File: src/rtl/alu_operand_loader.sv
// Input stage for the 4-bit ALU: debounces the enter button and loads operand A, operand B
// and the opcode from the slide switches on successive presses, then holds them for the ALU.
module alu_operand_loader #(
    parameter int WIDTH           = 4,
    parameter int OPW             = 3,
    parameter int DEBOUNCE_CYCLES = 100000
) (
    input  logic             clk,
    input  logic             rst_n,
    input  logic [WIDTH-1:0] sw,
    input  logic             btn,
    input  logic             clr,
    output logic [WIDTH-1:0] a,
    output logic [WIDTH-1:0] b,
    output logic [OPW-1:0]   op,
    output logic             op_valid,
    output logic [1:0]       state
);

    // state | meaning
    // LOAD_A  | waiting for the press that captures operand A
    // LOAD_B  | waiting for the press that captures operand B
    // LOAD_OP | waiting for the press that captures the opcode
    // SHOW    | all three loaded; next press restarts at LOAD_A
    typedef enum logic [1:0] {
        LOAD_A  = 2'b00,
        LOAD_B  = 2'b01,
        LOAD_OP = 2'b10,
        SHOW    = 2'b11
    } state_t;

    localparam int CW = (DEBOUNCE_CYCLES > 2) ? $clog2(DEBOUNCE_CYCLES) : 1;
    localparam logic [CW-1:0] CNT_LAST = CW'(DEBOUNCE_CYCLES - 1);

    logic [1:0]       sync;
    logic             btn_s;
    logic             deb;
    logic             deb_q;
    logic [CW-1:0]    cnt;
    logic             press;

    state_t           state_q;
    state_t           state_d;
    logic [WIDTH-1:0] a_d;
    logic [WIDTH-1:0] b_d;
    logic [OPW-1:0]   op_d;
    logic             valid_d;

    assign btn_s = sync[1];
    assign press = deb & ~deb_q;

    // Debounce: deb follows btn_s only after it has differed for DEBOUNCE_CYCLES cycles.
    always_ff @(posedge clk or negedge rst_n) begin
        if (!rst_n) begin
            sync  <= '0;
            deb   <= 1'b0;
            deb_q <= 1'b0;
            cnt   <= '0;
        end else begin
            sync  <= {sync[0], btn};
            deb_q <= deb;
            if (btn_s == deb) begin
                cnt <= '0;
            end else if (cnt == CNT_LAST) begin
                deb <= ~deb;
                cnt <= '0;
            end else begin
                cnt <= cnt + CW'(1);
            end
        end
    end

    always_ff @(posedge clk or negedge rst_n) begin
        if (!rst_n) begin
            state_q  <= LOAD_A;
            a        <= '0;
            b        <= '0;
            op       <= '0;
            op_valid <= 1'b0;
        end else begin
            state_q  <= state_d;
            a        <= a_d;
            b        <= b_d;
            op       <= op_d;
            op_valid <= valid_d;
        end
    end

    always_comb begin
        state_d = state_q;
        a_d     = a;
        b_d     = b;
        op_d    = op;
        valid_d = 1'b0;
        // clr wins over a coincident press, which is simply dropped.
        if (clr) begin
            state_d = LOAD_A;
            a_d     = '0;
            b_d     = '0;
            op_d    = '0;
        end else if (press) begin
            unique case (state_q)
                LOAD_A: begin
                    a_d     = sw;
                    state_d = LOAD_B;
                end
                LOAD_B: begin
                    b_d     = sw;
                    state_d = LOAD_OP;
                end
                LOAD_OP: begin
                    op_d    = sw[OPW-1:0];
                    valid_d = 1'b1;
                    state_d = SHOW;
                end
                SHOW: begin
                    state_d = LOAD_A;
                end
                default: state_d = LOAD_A;
            endcase
        end
    end

    assign state = state_q;

endmodule

File: config.mk
export PLATFORM = ihp-sg13g2
export DESIGN_NAME = alu_operand_loader
export DESIGN_NICKNAME = d
export VERILOG_FILES = /design/src/rtl/alu_operand_loader.sv
export SDC_FILE = /design/constraint.sdc
export NUM_CORES = 1
export LEC_CHECK = 0
export ABC_AREA = 1
export BUFFER_PORTS_ARGS = -buffer_cell sg13g2_buf_2
export CORE_UTILIZATION = 55
export CTS_CLUSTER_DIAMETER = 120
export DETAILED_ROUTE_END_ITERATION = 7
export GPL_ROUTABILITY_DRIVEN = 1
export PLACE_DENSITY = 0.89
export SKIP_CTS_REPAIR_TIMING = 1
export SYNTH_ARGS = -nofsm -noshare
export SYNTH_HDL_FRONTEND = slang
export SYNTH_SLANG_ARGS = --single-unit
File: constraint.sdc
create_clock -name clk -period 2.5 [get_ports clk]
set_clock_uncertainty 0.05 [all_clocks]
set_input_delay 0.25 -clock clk [delete_from_list [all_inputs] [get_ports clk]]
set_output_delay 0.25 -clock clk [all_outputs]
set_load 0.05 [all_outputs]
## Yosys cells after proc, flatten, opt, wreduce, memory -nomap -nowiden

Index checks and enable logic that the tools add are counted.

- Register bits after elaboration: 35
- Logic and storage cells: 45
- Output and inout port bits: 14

- Muxes and demuxes: 17
- Equal/unequal tests: 5
- Reductions and logical operators: 9
- Add/subtract/negate cells: 1
- Bitwise operators: 4

Operator list:

| cell | number |
|---|---|
| 17-bit 2-to-1 mux | 2 |
| 4-bit 2-to-1 mux | 6 |
| 17-bit by 1-bit adder with 17-bit output (second input constant) | 1 |
| 17-bit == test (second input constant) | 1 |
| 3-bit 2-to-1 mux | 3 |
| 2-bit case mux with 4 select lines | 1 |
| 2-bit AND reduction | 4 |
| 2-bit nonzero test | 4 |
| 2-bit == test (second input constant) | 2 |
| 2-bit 2-to-1 mux | 2 |
| 1-bit 2-to-1 mux | 3 |
| 1-bit inverter | 3 |
| 2-bit by 1-bit == test with 1-bit output (second input constant) | 1 |
| 2-bit zero test | 1 |
| 1-bit bitwise AND | 1 |
| 1-bit == test | 1 |

## Depth between registers and ports, before layout

Gate-level depths: netlist (run 1).

- Depth after elaboration: 4
- Depth in mapped cells: 10
- Mapped depth without buffers: 10

## Least setup slack after synthesis (run 1)

No wires, ideal clock.

- Path type: register to register
- From: register cnt[0]
- To: register cnt[16]
- Arrival time: 1.198 ns
- Setup time: 0.119 ns
- Cell stages (with the launch flop): 10
- Setup slack: 1.133 ns
- Data required time: 2.331 ns
- Buffers on the path: 0
- Period minus slack after synthesis: 1.367 ns
- Path through: dfrbpq_1 nand2_2 nor3_2 nand4_1 nor3_2 nand4_1 nor3_2 nand2_2 nand2b_2 nor2b_2

- Longest elaborated chain between the ends: 3
- Elaborated cells between the ends (all ways): 4
- Classes of those cells: add/sub: 1; eq/ne: 1; mux: 2

Ends and longest elaborated chain:

| element | line | source |
|---|---|---|
| start, declared | 39 | `logic [CW-1:0] cnt;` |
| start signal, assigned | 68 | `cnt <= cnt + CW'(1);` |
| 17-bit by 1-bit adder with 17-bit output / 17-bit == test (equally long branches) | 68, 64 |  |
| 17-bit 2-to-1 mux * | 64 | `end else if (cnt == CNT_LAST) begin` |
| 17-bit 2-to-1 mux * | 62 | `if (btn_s == deb) begin` |

Mark *: on every way between the ends. The rest lies on a longest branch, timed or not.
A chain may end at the register's enable or synchronous reset.

## Final worst setup path (run 1)

Ends and elaborated chain as after synthesis.

==> flow_summary.yaml, run 1 <==
run_status:
  status: "complete, no violations"
job:
  maxCapViolCount: 0
synthesis:
  synth.area.top_cells: "dfrbpq_1, mux2_1, nor2_1"
  synth_commonest_cells: "dfrbpq_1, inv_1, nor2_1"
  yosysWarnings: 1
  yosysTopAreaCell: "dfrbpq_1"
  synthFlopType: "dfrbpq_1"
  postSynthCellCount: 146
  ys_ff_latch: 35
  syn_area_mm2: 0.002718
  yosysUniqueCellTypes: 18
  synth_top_area_share_pct: 63.08
  synth.avg_cell_area_um2: 18.62
  seq_area_frac_synth_pct: 63.08
  post-synth-top-count-cell: "dfrbpq_1"
  syn-num-nets: 154
pwr:
  seqPwrFrac_pct: 69.7
  comb_power_share_pct: 6.4
  power_frac_clock_pct: 23.8
  p_sw_share_pct: 16.47
  switchingPower_w: 0.0001850
  powerDensity_mw_per_mm2: 362.2
  intPower_w: 0.0009386
  ir_worst_vdd_mv: 5.721
  leakagePower_nw: 119.2
setup_path:
  critPathMaxFanout: 5
  path_buf_inv: 0
  worst-endpoint-required_ns: 2.55
  cp_cell_sequence: "nand2_2 > nor3_2 > nand4_1 > nor3_2 > nand4_1 > nor3_2 > nand2_2 > nand2b_2 > nor2b_2"
  cp_common_cell: "nor3_2"
  cp-start-kind: "flop"
  critical_path.top_delay_family: "simple AND/OR/NAND/NOR gates"
  critical-path-slowest-cell: "nand4_1"
  critPathMaxStageDelay_ns: 0.24
  path_class: "reg2reg"
  cp.arrival_ns: 1.69
  cp-end-kind: "flop"
min_path:
  hp-class: "in2reg"
global_route:
  grt_usage_pct: 5.993
  grt_remaining_overflow: 0
  grt_max_degree: 9
  grt_pass1_vias: 1100
  antenna_found_initial: 0
  grt_pass1_wl_um: 6926
clock_tree:
  clock_sinks: 35
  cts_tree: "done"
  cts_max_path_buffers: 2
  cts_made_buffers: 9
  htreeDepth: 3
  cts_root_buf: "buf_4"
  worstSkewPairLatency_ns: 0.22
  path_clk_slew_ns: 0.04
floorplanning:
  dieArea_mm2: 0.01109
  initial_core_util_pct: 57.39
  num_rows: 18
  die-height_um: 105.3
  fp.dieW_um: 105.3
  design.core.area_mm2: 0.004736
  io_pins: 22
  tapCellCount: 0
detailed_routing:
  wl_per_cell_um: 22.88
  dr_total_vias: 1079
  drt_drc_violations_left: 0
  firstDrtPassIters: 4
  drt_iter0_markers: 84
  routed_wl_um: 4256
  via_per_inst: 5.801
  final_antenna_net_count: 0
timing:
  tightest_slew_ns: 0.2177
  setup_tns_ns: 0
  slew_viol_final: 0
  period_share_pct: 65.49
  drv_fanout: 0
  setup_viol: 0
  fin_crit_ns: 1.637
  hold_viol_final: 0
  holdWs_ns: 0.06831
  rsz0062_at_grt: "no"
  relSlewSlack_pct: 91.32
  timing.fmax_mhz: 610.8
placed_design:
  port_buffers: 21
  gp_congestion: 0.4551
  dp_hpwl_um: 3221
finish:
  drive_above_1_share_pct: 19.89
  syn_to_final_growth_pct: 14.15
  n_antenna_cell: 0
  nets: 191
## stage by stage
step	total power (W)	instance area, um2	instances	setup WS, ns	util (%)
after floorplan	0.0008354	2718	146	1.133	-
after global placement	0.0008626	2945	172	1.050	62.18
after detailed placement	0.0008650	2945	172	0.8919	62.18
after CTS	0.001131	3103	186	0.8718	65.52
after global routing	0.001160	3103	186	0.7208	65.52
final	0.001124	3103	186	0.8627	65.52
## layer usage
metal | vias up | track usage, % | wire length [um]
Metal3 | 24 | 8.780 | 1763
Metal5 | - | 0 | 12
Metal4 | 3 | 0 | 138
Metal1 | 577 | - | -
Metal2 | 475 | 16.13 | 2341
## kinds of logic (layout without fill, tap and decap cells)
group	count (synthesis)	after routing	synth area share, %
mux	10	10	6.676
flops	35	35	63.08
xor+xnor	1	1	0.5340
simple gates	73	73	23.70
buf+inv	23	63	4.673
compound gates	4	4	1.335
## area by class of cell
class,count,area (um2)
clock buffers,9,130.6
clock inverters,5,27.22
fillers,227,1633
inverters,22,119.8
multi-input cells,88,876.4
flip-flops and latches,35,1715
repair buffers,27,234.1
## registers in the layout, indices dropped and copies added, names as in the netlist
name / cells
sync: 2
op: 3
op_valid: 1
a: 4
cnt: 17
b: 4
state: 2
deb_q: 1
deb: 1
## final timing paths
| path | cells past startpoint | slack, ns | from | endpoint |
|---|---|---|---|---|
| setup / recovery | 9 | 0.86 | cnt[0] | cnt[16] |
| hold / removal | 1 | 0.07 | btn | sync[0] |
| setup reg to reg | 9 | 0.86 | cnt[0] | cnt[16] |
| hold reg to reg | 0 | 0.15 | sync[0] | sync[1] |
| max in group asynchronous | 4 | 1.55 | rst_n | state[0] |
| min in group asynchronous | 1 | 0.15 | rst_n | cnt[10] |
## worst reg2reg max path, stage delays in order, from the launching register on
cell,delay (ns)
dfrbpq_1,0.21
nand2_2,0.07
nor3_2,0.17
nand4_1,0.24
nor3_2,0.16
nand4_1,0.21
nor3_2,0.19
nand2_2,0.09
nand2b_2,0.04
nor2b_2,0.09
## power by group through the flow
| stage | Combinational, W | Sequential, W | Clock (W) |
|---|---|---|---|
| floorplan | 0.0000195 | 0.000816 | 0 |
| global placement | 0.0000714 | 0.000791 | 0 |
| detailed placement | 0.0000728 | 0.000792 | 0 |
| CTS | 0.0000732 | 0.000784 | 0.000274 |
| global route | 0.0000773 | 0.000785 | 0.000297 |
| finish | 0.0000723 | 0.000784 | 0.000268 |
## cell usage in the layout, fill, tap and decap left out
cell and n:
nor2b_1 6, nand2_1 13, a21oi_1 1, nand2_2 2
nor4_1 1, nor2b_2 1, nor3_1 16, buf_4 9
buf_1 6, buf_2 21, xor2_1 1, dfrbpq_1 35
nor3_2 3, nand2b_2 1, nand4_1 4, inv_1 27
nand3_1 5, o21ai_1 3, mux2_1 10, nor2_1 21
(Power assumes the default switching activity.)
==> run 2: changes to the inputs <==
--- a/config.mk
+++ b/config.mk
@@ -7,11 +7,11 @@
 export LEC_CHECK = 0
 export ABC_AREA = 1
 export BUFFER_PORTS_ARGS = -buffer_cell sg13g2_buf_2
-export CORE_UTILIZATION = 55
+export CORE_UTILIZATION = 50
 export CTS_CLUSTER_DIAMETER = 120
 export DETAILED_ROUTE_END_ITERATION = 7
 export GPL_ROUTABILITY_DRIVEN = 1
-export PLACE_DENSITY = 0.89
+export PLACE_DENSITY = 0.85
 export SKIP_CTS_REPAIR_TIMING = 1
 export SYNTH_ARGS = -nofsm -noshare
 export SYNTH_HDL_FRONTEND = slang
==> constraint.sdc (replaced) <==
create_clock -name clk -period 1.38 [get_ports clk]
set_clock_uncertainty 0.05 [all_clocks]
set_input_delay 0.138 -clock clk [delete_from_list [all_inputs] [get_ports clk]]
set_output_delay 0.138 -clock clk [all_outputs]
set_load 0.05 [all_outputs]
==> run 2 against run 1 <==
Net effect: via count rose by 4.3%; clock power rose by 79%; critical endpoint unchanged; core utilization is 4.9 points lower; final cell count is 5.4% higher.
==> flow_summary.yaml, run 2 (synthesized netlist as in run 1, its figures left out) <==
detailed_routing:
  routed_wl_um: 4468
  dr_total_vias: 1125
  via_per_inst: 5.740
  top_layer_used: "Metal4"
  metal3WireLength_um: 1618
  drt_iter0_markers: 84
  firstDrtPassIters: 4
  wl_per_cell_um: 22.80
  final_antenna_net_count: 0
  wl_metal4_um: 58
  metal2Wirelength_um: 2791
  drt_drc_violations_left: 0
setup_path:
  cp_cell_sequence: "nand2_2 > nor3_2 > nand4_1 > nor3_2 > nand4_1 > nor3_2 > nand2_2 > nand2b_2 > nor2b_2"
  cp-end-kind: "flop"
  crit-reg2reg-capture: "cnt[16]"
  critical_path.top_delay_family: "simple AND/OR/NAND/NOR gates"
  critPathMaxFanout: 4
  cp.arrival_ns: 1.39
  worst-endpoint-required_ns: 1.43
  path_class: "reg2reg"
  path_buf_inv: 0
  ff2ff_setup_slack_ns: 0.04
  cp_common_cell: "nor3_2"
  critical-path-slowest-cell: "dfrbpq_1"
  r2r_cells: 9
  cp-start-kind: "flop"
  r2r-start: "cnt[1]"
  critPathMaxStageDelay_ns: 0.19
global_route:
  grt_usage_pct: 5.716
  grt_remaining_overflow: 0
  grt_max_degree: 9
  antenna_found_initial: 0
  grt_pass1_wl_um: 7416
  grt_pass1_vias: 1165
floorplanning:
  design.core.area_mm2: 0.005274
  initial_core_util_pct: 51.53
  num_rows: 19
  io_pins: 22
  dieArea_mm2: 0.01182
  tapCellCount: 0
  die-height_um: 108.7
  fp.dieW_um: 108.7
clock_tree:
  cts_made_buffers: 9
  path_clk_slew_ns: 0.04
  worstSkewPairLatency_ns: 0.21
  clock_sinks: 35
  htreeDepth: 3
  cts_root_buf: "buf_4"
  cts_tree: "done"
  cts_max_path_buffers: 2
placed_design:
  dp_hpwl_um: 3485
  numPlacedInstances: 177
  port_buffers: 21
  gp_congestion: 0.4529
finish:
  nets: 201
  drive_above_1_share_pct: 21.94
  top_register: "cnt"
  most-common-layout-cells: "dfrbpq_1, inv_1, buf_2, nor2_1, nor3_1"
  largest_reg_flops: 17
  syn_to_final_growth_pct: 17.69
  top_regs: "cnt: 17 flops, a: 4 flops, b: 4 flops"
  mostFrequentLayoutCell: "dfrbpq_1"
  finalNonFillerCells: 196
  n_antenna_cell: 0
timing:
  timing.fmax_mhz: 744.8
  drv_fanout: 0
  hold_viol_final: 0
  period_share_pct: 97.29
  setup_viol: 0
  relSlewSlack_pct: 90.73
  fin_crit_ns: 1.343
  rsz0062_at_grt: "yes"
  slew_viol_final: 0
  tightest_slew_ns: 0.2324
pwr:
  ir_worst_vdd_mv: 5.299
  power_w: 0.002038
  powerDensity_mw_per_mm2: 637.3
  leakagePower_nw: 147.2
min_path:
  hold_end: "op_valid"
  hp-class: "in2reg"
  min_from: "clr"
  min_path_cells: 2
run_status:
  status: "complete, no violations"
job:
  maxCapViolCount: 0
==> run 2: per-layer routing <==
metal	up-vias	GRT usage [%]
Metal1	598	-
Metal3	15	7.011
Metal5	-	0
Metal4	0	0
Metal2	512	17.30
==> run 2: report_power, final <==
group,switching [W],internal [W]
Clock,0.000230,0.000249
Combinational,0.0000922,0.0000462
Sequential,0.0000117,0.00141
==> run 2: worst max-delay path by stage <==
stage / cells after the start / slack [ns] / to / from
4_1_cts: 9 / 0.009 / cnt[16] / cnt[0]
6_report: 9 / 0.04 / cnt[16] / cnt[1]
2_1_floorplan: 9 / 0.01 / cnt[16] / cnt[0]
3_3_place_gp: 9 / 0.12 / cnt[16] / cnt[0]
5_1_grt: 9 / -0.07 / cnt[16] / cnt[1]
3_5_place_dp: 9 / 0.03 / cnt[16] / cnt[0]
==> run 2: final cells by class <==
type                       instances  area, um2
fill                             263       2076
sequential                        35       1720
multi-input combinational         88      883.6
timing repair buffer              37      315.7
clock buffer                       9      130.6
inverter                          22      121.6
clock inverter                     5      27.22
==> run 2: metrics by stage <==
| step | util, % | hold slack, ns | TNS [ns] | instance area [um2] | worst slack [ns] |
|---|---|---|---|---|---|
| 5_1_grt | 60.65 | 0.04344 | -0.1006 | 3199 | -0.06800 |
| 3_5_place_dp | 56.52 | 0.1388 | 0 | 2981 | 0.03082 |
| 3_3_place_gp | 56.52 | 0.1347 | 0 | 2981 | 0.1249 |
| 4_1_cts | 59.51 | -0.04667 | 0 | 3139 | 0.008641 |
| 6_report | 60.65 | 0.05118 | 0 | 3199 | 0.03740 |
| 2_1_floorplan | - | 0.1202 | 0 | 2718 | 0.01269 |
